===== src/rtl/m_pc_branch.sv =====
// Program-counter and branch-resolution stage with a boot/run/halt control FSM.
// Zero flag is built from two byte-wide OR reductions; all outputs are registered.

module m_or8way (
  input  logic [7:0] data,
  output logic       any
);
  assign any = |data;
endmodule

module m_pc_branch #(
  parameter int               WIDTH     = 16,
  parameter logic [WIDTH-1:0] RESET_VEC = 16'h0000
) (
  input  logic             i_clk,
  input  logic             i_rst_n,
  input  logic             i_soft_rst,
  input  logic             i_en,
  input  logic             i_halt,
  input  logic             i_resume,
  input  logic             i_is_c,
  input  logic [2:0]       i_jmp,
  input  logic [WIDTH-1:0] i_alu_out,
  input  logic [WIDTH-1:0] i_a_reg,
  output logic [WIDTH-1:0] o_pc,
  output logic             o_zr,
  output logic             o_ng,
  output logic             o_taken,
  output logic             o_run
);

  typedef enum logic [1:0] {
    ST_BOOT = 2'b00,
    ST_RUN  = 2'b01,
    ST_HALT = 2'b10
  } state_t;

  state_t           state_r, state_s;
  logic [WIDTH-1:0] pc_r, pc_s;
  logic             zr_r, zr_s;
  logic             ng_r, ng_s;
  logic             taken_r, taken_s;
  logic             run_r;
  logic             lo_any_s, hi_any_s;
  logic             zr_c_s, ng_c_s, take_c_s;

  m_or8way u_or_lo (.data(i_alu_out[7:0]),  .any(lo_any_s));
  m_or8way u_or_hi (.data(i_alu_out[15:8]), .any(hi_any_s));

  assign zr_c_s   = ~(lo_any_s | hi_any_s);
  assign ng_c_s   = i_alu_out[WIDTH-1];
  assign take_c_s = i_is_c & ((i_jmp[2] & ng_c_s) | (i_jmp[1] & zr_c_s) |
                              (i_jmp[0] & ~ng_c_s & ~zr_c_s));

  // Next-state and next-output selection for the boot/run/halt controller.
  always_comb begin
    state_s = state_r;
    pc_s    = pc_r;
    zr_s    = zr_r;
    ng_s    = ng_r;
    taken_s = 1'b0;
    case (state_r)
      ST_BOOT: begin
        state_s = ST_RUN;
        pc_s    = RESET_VEC;
        zr_s    = 1'b0;
        ng_s    = 1'b0;
      end
      ST_RUN: begin
        if (i_soft_rst) begin
          state_s = ST_BOOT;
          pc_s    = RESET_VEC;
          zr_s    = 1'b0;
          ng_s    = 1'b0;
        end else if (i_halt) begin
          state_s = ST_HALT;
        end else if (i_en) begin
          pc_s    = take_c_s ? i_a_reg : pc_r + WIDTH'(1);
          zr_s    = zr_c_s;
          ng_s    = ng_c_s;
          taken_s = take_c_s;
        end else begin
          state_s = ST_RUN;
        end
      end
      ST_HALT: begin
        if (i_soft_rst) begin
          state_s = ST_BOOT;
          pc_s    = RESET_VEC;
          zr_s    = 1'b0;
          ng_s    = 1'b0;
        end else if (i_resume) begin
          state_s = ST_RUN;
        end else begin
          state_s = ST_HALT;
        end
      end
      default: begin
        state_s = ST_BOOT;
        pc_s    = RESET_VEC;
        zr_s    = 1'b0;
        ng_s    = 1'b0;
      end
    endcase
  end

  // State and output registers; o_run reflects the state being entered.
  always_ff @(posedge i_clk or negedge i_rst_n) begin
    if (!i_rst_n) begin
      state_r <= ST_BOOT;
      pc_r    <= RESET_VEC;
      zr_r    <= 1'b0;
      ng_r    <= 1'b0;
      taken_r <= 1'b0;
      run_r   <= 1'b0;
    end else begin
      state_r <= state_s;
      pc_r    <= pc_s;
      zr_r    <= zr_s;
      ng_r    <= ng_s;
      taken_r <= taken_s;
      run_r   <= (state_s == ST_RUN);
    end
  end

  assign o_pc    = pc_r;
  assign o_zr    = zr_r;
  assign o_ng    = ng_r;
  assign o_taken = taken_r;
  assign o_run   = run_r;

endmodule


===== config.mk =====
export PLATFORM = ihp-sg13g2
export DESIGN_NAME = m_pc_branch
export DESIGN_NICKNAME = d
export VERILOG_FILES = /design/src/rtl/m_pc_branch.sv
export SDC_FILE = /design/constraint.sdc
export NUM_CORES = 1
export LEC_CHECK = 0
export BUFFER_PORTS_ARGS = -buffer_cell sg13g2_buf_1
export CAP_MARGIN = 20
export CORE_MARGIN = 20
export CORE_UTILIZATION = 25
export DETAILED_ROUTE_END_ITERATION = 7
export GPL_ROUTABILITY_DRIVEN = 1
export PLACE_DENSITY = 0.47
export SLEW_MARGIN = 20
export SYNTH_ARGS = -nofsm -noshare
export SYNTH_HDL_FRONTEND = slang
export SYNTH_HIERARCHICAL = 1
export SYNTH_SLANG_ARGS = --single-unit

===== constraint.sdc =====
create_clock -name i_clk -period 2.6 [get_ports i_clk]
set_input_delay 0.52 -clock i_clk [delete_from_list [all_inputs] [get_ports i_clk]]
set_output_delay 0.52 -clock i_clk [all_outputs]
set_load 0.01 [all_outputs]

==> summary.md, run 1 <==
| Metric | Value |
|---|---|
| Outcome | complete, no violations |
| Leading cell types by count after synthesis | dfrbpq_1 (21), nand2_1 (17), o21ai_1 (14), nand3_1 (12), nand4_1 (12) |
| WL/cell | 28.7 um |
| Reg clk slew, reported paths | 0.04 ns |
| Hold Fails Final Rpt | 0 |
| Hold Path Class | reg -> reg |
| CTS tree | done |
| Row cnt | 26 |
| CP cell instances | buf_1, nor4_2, nand2_1, or2_1, and4_1, nor2_1, and4_1, or4_1 |
| Max VDD drop | 2070 uV |
| Total Wirelength | 7040 um |
| Worst-path fanout max | 8 |
| IO Port Bufs | 61 |
| Critical path type | in -> reg |
| Max Fclk | 0.584 GHz |
| Yosys warns | 5 |
| Pwr Density | 225 nW/um2 |
| Cells after Synth | 172 |
| Initial antenna violation count | 0 |
| Largest net degree at the start of global routing | 9 |
| Max stage delay on crit path | 0.31 ns |
| Area share of the largest cell type after synthesis | 0.402 |
| Minimum clock period after layout | 1.71 ns |
| Worst Skew | 0.00170 ns |
| Nets | 286 |
| Most Frequent Cell on Critical Path | and4_1 |
| Sequential share of the synthesized area | 0.402 |
| Flop-to-flop setup slack | 1.16 ns |
| Startpoint types | input port |
| Static Leak | 427 nW |
| Setup Buffers After CTS | 0 |
| Total GRT Usage | 0.0499 |
| Worst r2r src | state_r[0]$_DFF_PN0_ |
| CTS buffer count | 5 |
| MaxCap Viol Count | 0 |
| Largest area contributor in the netlist | dfrbpq_1 |
| Area Growth Syn to Fin | 21.7% |
| First-pass GRT wire length | 10900 um |
| Worst rel slew slack | 0.770 |
| Final Non-Filler Cells | 245 |
| Synthesized area | 2560 um2 |
| Crit path DAT | 1.79 ns |
| Yosys reg bits | 21 |
| DRT Pass-1 Iters | 4 |
| Pwr Total | 0.702 mW |
| Total negative slack | 0 ns |
| Metal4 wire length | 37 um |
| Placed insts | 237 |
| Slew Viols, Final | 0 |
| Die width | 141 um |
| Diode count | 0 |
| Final Cycle Share | 0.659 |
| Max clock buf depth | 2 |
| CTS sink count | 21 |
| Worst setup EP type | flip-flop |
| DR iter-0 viols | 80 |
| # DRC | 0 |
| Critical Path RT | 2.68 ns |
| Final setup viols | 0 |
| Clock Latency Late Sink | 0.19 ns |
| Yosys cell types | 28 |
| Syn_area_per_cell | 14.9 um2 |
| Via count | 1520 |
| Remaining antenna violation count | 0 |
| Root buffer cell | buf_4 |
| Metal2 wire length | 3850 um |
| Hold-fix buffers, CTS | 0 |
| Fraction of layout cells with a size suffix above 1 | 0.0531 |
| Tapcells | 0 |
| GP Congestion | 0.606 |
| Gr ovfl total | 0 |
| Worst hold path stage count | 2 |
| Max-fanout violation count | 0 |
| IO Pins | 62 |
| Core Box Area | 9910 um2 |
| Cells on worst reg2reg path | 6 |
| CP max-delay cell | nor2_1 |
| Worst hold slack | 0.306 ns |
| Area contributors post-synth | dfrbpq_1 (40%), nand4_1 (5.1%), o21ai_1 (5.0%), nand2_1 (4.8%), or4_1 (4.5%) |
| Worst Setup SP | i_alu_out[2] |
| RSZ-0062 raised after global routing | false |
| Slew @ Worst Pin | 0.576 ns |
| Most common cell in the netlist | dfrbpq_1 |
| Final HPWL DP | 5770 um |
| Clock H-tree levels | 2 |
| Die Y | 141 um |
| Cts repair resizes | 0 |
| Worst Min Path Start | o_ng$_DFFE_PN0P_ |
| Vias/cell | 6.20 |
| Routed wl Metal3 | 3150 um |
| Syn nets | 214 |
| Vias in the first global route | 1624 |
| DIE AREA | 19900 um2 |
| Starting density of the core | 0.259 |
| Top FF cell, synth | dfrbpq_1 |
## metrics by stage
step / utilization / instance area (um2) / setup slack, ns
after floorplan: - / 2560 / 1.01
after global placement: 0.306 / 3030 / 0.673
after detailed placement: 0.306 / 3030 / 0.646
after CTS: 0.315 / 3120 / 0.853
after global routing: 0.315 / 3120 / 0.783
final: 0.315 / 3120 / 0.886
## sequential cells by signal, summed over array words and instances (netlist names)
register and flops:
state_r 2, o_zr 1, o_ng 1, o_taken 1
o_pc 16
## layout by cell type, fill, tap and decap left out, drive strengths merged
master and n:
and3 2, xor2 1, nand4 12, or2 1
a21oi 10, nor4 11, buf 78, nand2b 7
nor2 4, inv 10, nand3 12, and4 6
nor2b 3, or3 2, dfrbpq 21, o21ai 14
and2 7, a22oi 10, nor3 6, nand2 17
nand3b 1, a21o 2, or4 8
## where the power goes
| group | internal [mW] | switching (mW) |
|---|---|---|
| clock network | 0.0744 | 0.0784 |
| logic | 0.0356 | 0.0539 |
| registers | 0.450 | 0.00935 |
| total | 0.560 | 0.142 |
## per-layer routing
layer / global-route usage / up-vias / share of wire
Metal5: 0 / - / 0
Metal4: 0 / 0 / 0.0053
Metal3: 0.0781 / 12 / 0.45
Metal2: 0.127 / 693 / 0.55
Metal1: - / 815 / -
## path summary, 6_finish.rpt
path / endpoint
setup / recovery: o_pc[11]$_DFFE_PN0P_
hold / removal: o_ng$_DFFE_PN0P_
setup reg to reg: o_pc[10]$_DFFE_PN0P_
hold reg to reg: o_ng$_DFFE_PN0P_
max in group asynchronous: o_pc[5]$_DFFE_PN0P_
min in group asynchronous: o_pc[9]$_DFFE_PN0P_
## critical path, delay by kind of cell
kind                   cells  cell delay [ns]
buffers and inverters      1             0.06
AND/OR/NAND/NOR            7             1.20
## layout make-up
cell class              count  area (um2)
fillers                   698        6790
clock inverters             3        16.3
repair buffers             73         530
clock buffers               5        72.6
inverters                   7        38.1
multi-input cells         136        1430
flip-flops and latches     21        1030
## kinds of logic after synthesis
logic type,share of synthesized area
flip-flops,0.402
AND/OR/NAND/NOR,0.414
XOR/XNOR,0.00567
AO/OA/AOI/OAI,0.139
buffers and inverters,0.0397
(Power assumes the default switching activity.)
==> run 2: changes to the inputs <==
==> constraint.sdc (replaced) <==
create_clock -name i_clk -period 1.6 [get_ports i_clk]
set_input_delay 0.32 -clock i_clk [delete_from_list [all_inputs] [get_ports i_clk]]
set_output_delay 0.32 -clock i_clk [all_outputs]
set_load 0.01 [all_outputs]
==> run 2 against run 1 <==
Global-route usage down 0.082 points. Total power up 64%. Count of clock-buffer cells in the layout unchanged. Via count up 0.99%.
==> summary.md, run 2 (synthesis gave the netlist of run 1 again) <==
| Metric | Value |
|---|---|
| MaxCap Viol Count | 0 (unchanged) |
| Max Fclk | 0.749 GHz |
| DR iter-0 viols | 65 (was 80) |
| Dpl ws | 0.0634 ns (was 0.646 ns) |
| Worst rel slew slack | 0.899 (was 0.770) |
| WL/cell | 27.8 um (was 28.7 um) |
| Commonest non-fill, non-tap cell in the layout | buf_1 (unchanged) |
| Hold-fix buffers, CTS | 0 (unchanged) |
| # DRC | 0 (unchanged) |
| Minimum clock period after layout | 1.34 ns |
| Max-fanout violation count | 0 (unchanged) |
| Slew @ Worst Pin | 0.254 ns (was 0.576 ns) |
| Placed insts | 247 (was 237) |
| Final HPWL DP | 5870 um (was 5770 um) |
| Critical Path RT | 1.68 ns (was 2.68 ns) |
| Outcome | complete, no violations (unchanged) |
| Final setup viols | 0 (unchanged) |
| Commonest cells after routing, fill and taps aside | buf_1 (77), dfrbpq_1 (21), nand2_1 (17), o21ai_1 (14) (was buf_1 (73), dfrbpq_1 (21), nand2_1 (17), o21ai_1 (14)) |
| GP Congestion | 0.603 (was 0.606) |
| IO Port Bufs | 61 (unchanged) |
| Hold Path Class | reg -> reg (unchanged) |
| Worst setup EP type | flip-flop (unchanged) |
| Max reg flops | 16 (unchanged) |
| Static Leak | 423 nW (was 427 nW) |
| Hold Fails Final Rpt | 0 (unchanged) |
| Via count | 1535 (was 1520) |
| RSZ-0062 raised after global routing | false (unchanged) |
| DIE AREA | 19900 um2 (unchanged) |
| Setup Buffers After CTS | 0 (unchanged) |
| Die width | 141 um (unchanged) |
| First-pass GRT wire length | 10600 um (was 10900 um) |
| Gr ovfl total | 0 (unchanged) |
| Pwr Density | 360 nW/um2 (was 225 nW/um2) |
| Clock Latency Late Sink | 0.19 ns (about the same) |
| Nets | 296 (was 286) |
| Starting density of the core | 0.259 (unchanged) |
| Critical path type | in -> reg (unchanged) |
| CTS sink count | 21 (unchanged) |
| Core Box Area | 9910 um2 (unchanged) |
| Fraction of layout cells with a size suffix above 1 | 0.0745 (was 0.0531) |
| Remaining antenna violation count | 0 (unchanged) |
| Initial antenna violation count | 0 (unchanged) |
| CTS buffer count | 5 (unchanged) |
| Final Non-Filler Cells | 255 (was 245) |
| Max clock buf depth | 2 (unchanged) |
| Tapcells | 0 (unchanged) |
| Crit path DAT | 1.41 ns (was 1.79 ns) |
| Worst Skew | 0.00465 ns (was 0.00170 ns) |
| Clock H-tree levels | 2 (unchanged) |
| Largest net degree at the start of global routing | 9 (unchanged) |
| Final Cycle Share | 0.835 |
| Cts repair resizes | 0 (unchanged) |
| Total Wirelength | 7100 um (was 7040 um) |
| Slew Viols, Final | 0 (unchanged) |
| Total GRT Usage | 0.0490 (was 0.0499) |
| Row cnt | 26 (unchanged) |
| Diode count | 0 (unchanged) |
| Root buffer cell | buf_4 (unchanged) |
| IO Pins | 62 (unchanged) |
| Total negative slack | 0 ns (unchanged) |
| Worst-path fanout max | 7 (was 8) |
| Vias/cell | 6.02 (was 6.20) |
| Setup ws final | 0.265 ns (was 0.886 ns) |
| Die Y | 141 um (unchanged) |
| Max VDD drop | 4300 uV (was 2070 uV) |
| Area Growth Syn to Fin | 25.1% (was 21.7%) |
| Vias in the first global route | 1617 (was 1624) |
| Startpoint types | input port (unchanged) |
| Reg clk slew, reported paths | 0.04 ns (about the same) |
| CTS tree | done (unchanged) |
| DRT Pass-1 Iters | 4 (unchanged) |
run 2: changes by cell type in the layout (fill, tap and decap cells not counted):
cell / before / now
buf_4: 5 / 6
buf_1: 73 / 77
buf_2: 0 / 5
run 2: power by group:
part	total (mW)	switching, mW	internal, mW
logic	0.156	0.0921	0.0642
registers	0.745	0.0133	0.732
clock network	0.253	0.132	0.121
run 2: final timing paths:
path,startpoint,end,slack (ns),cells after the start
max,i_alu_out[4],o_pc[11]$_DFFE_PN0P_,0.26,9
min,o_ng$_DFFE_PN0P_,o_ng$_DFFE_PN0P_,0.31,2
max reg2reg,o_pc[1]$_DFFE_PN0P_,o_pc[11]$_DFFE_PN0P_,0.29,5
min reg2reg,o_ng$_DFFE_PN0P_,o_ng$_DFFE_PN0P_,0.31,2
max in group asynchronous,i_rst_n,o_pc[11]$_DFFE_PN0P_,0.83,2
min in group asynchronous,i_rst_n,o_pc[9]$_DFFE_PN0P_,0.51,1
run 2: layout make-up:
type / instances / area [um2]
Clock buffer: 5 / 72.6
Multi-Input combinational cell: 136 / 1430
Fill cell: 693 / 6700
Timing Repair Buffer: 83 / 619
Inverter: 7 / 38.1
Sequential cell: 21 / 1030
Clock inverter: 3 / 16.3
run 2: routing by layer:
| layer | global-route usage | wire length (um) |
|---|---|---|
| Metal4 | 0 | 78 |
| Metal5 | 0 | 0 |
| Metal2 | 0.118 | 3720 |
| Metal3 | 0.0821 | 3300 |
run 2: worst max-delay path: stages:
cell and delay [ns]:
buf_1 0.06, nor4_2 0.13, nand2_1 0.08, or2_1 0.14
nand4_1 0.07, nand2_1 0.18, buf_4 0.15, nor4_1 0.16
or4_1 0.13
run 2: metrics by stage:
| step | utilization | area (um2) | total power, mW | hold WS (ns) |
|---|---|---|---|---|
| floorplan | - | 2560 | 0.830 | 0.283 |
| global placement | 0.315 | 3120 | 0.911 | 0.293 |
| detailed placement | 0.315 | 3120 | 0.911 | 0.299 |
| CTS | 0.324 | 3210 | 1.16 | 0.311 |
| global route | 0.324 | 3210 | 1.20 | 0.326 |
| finish | 0.324 | 3210 | 1.15 | 0.310 |
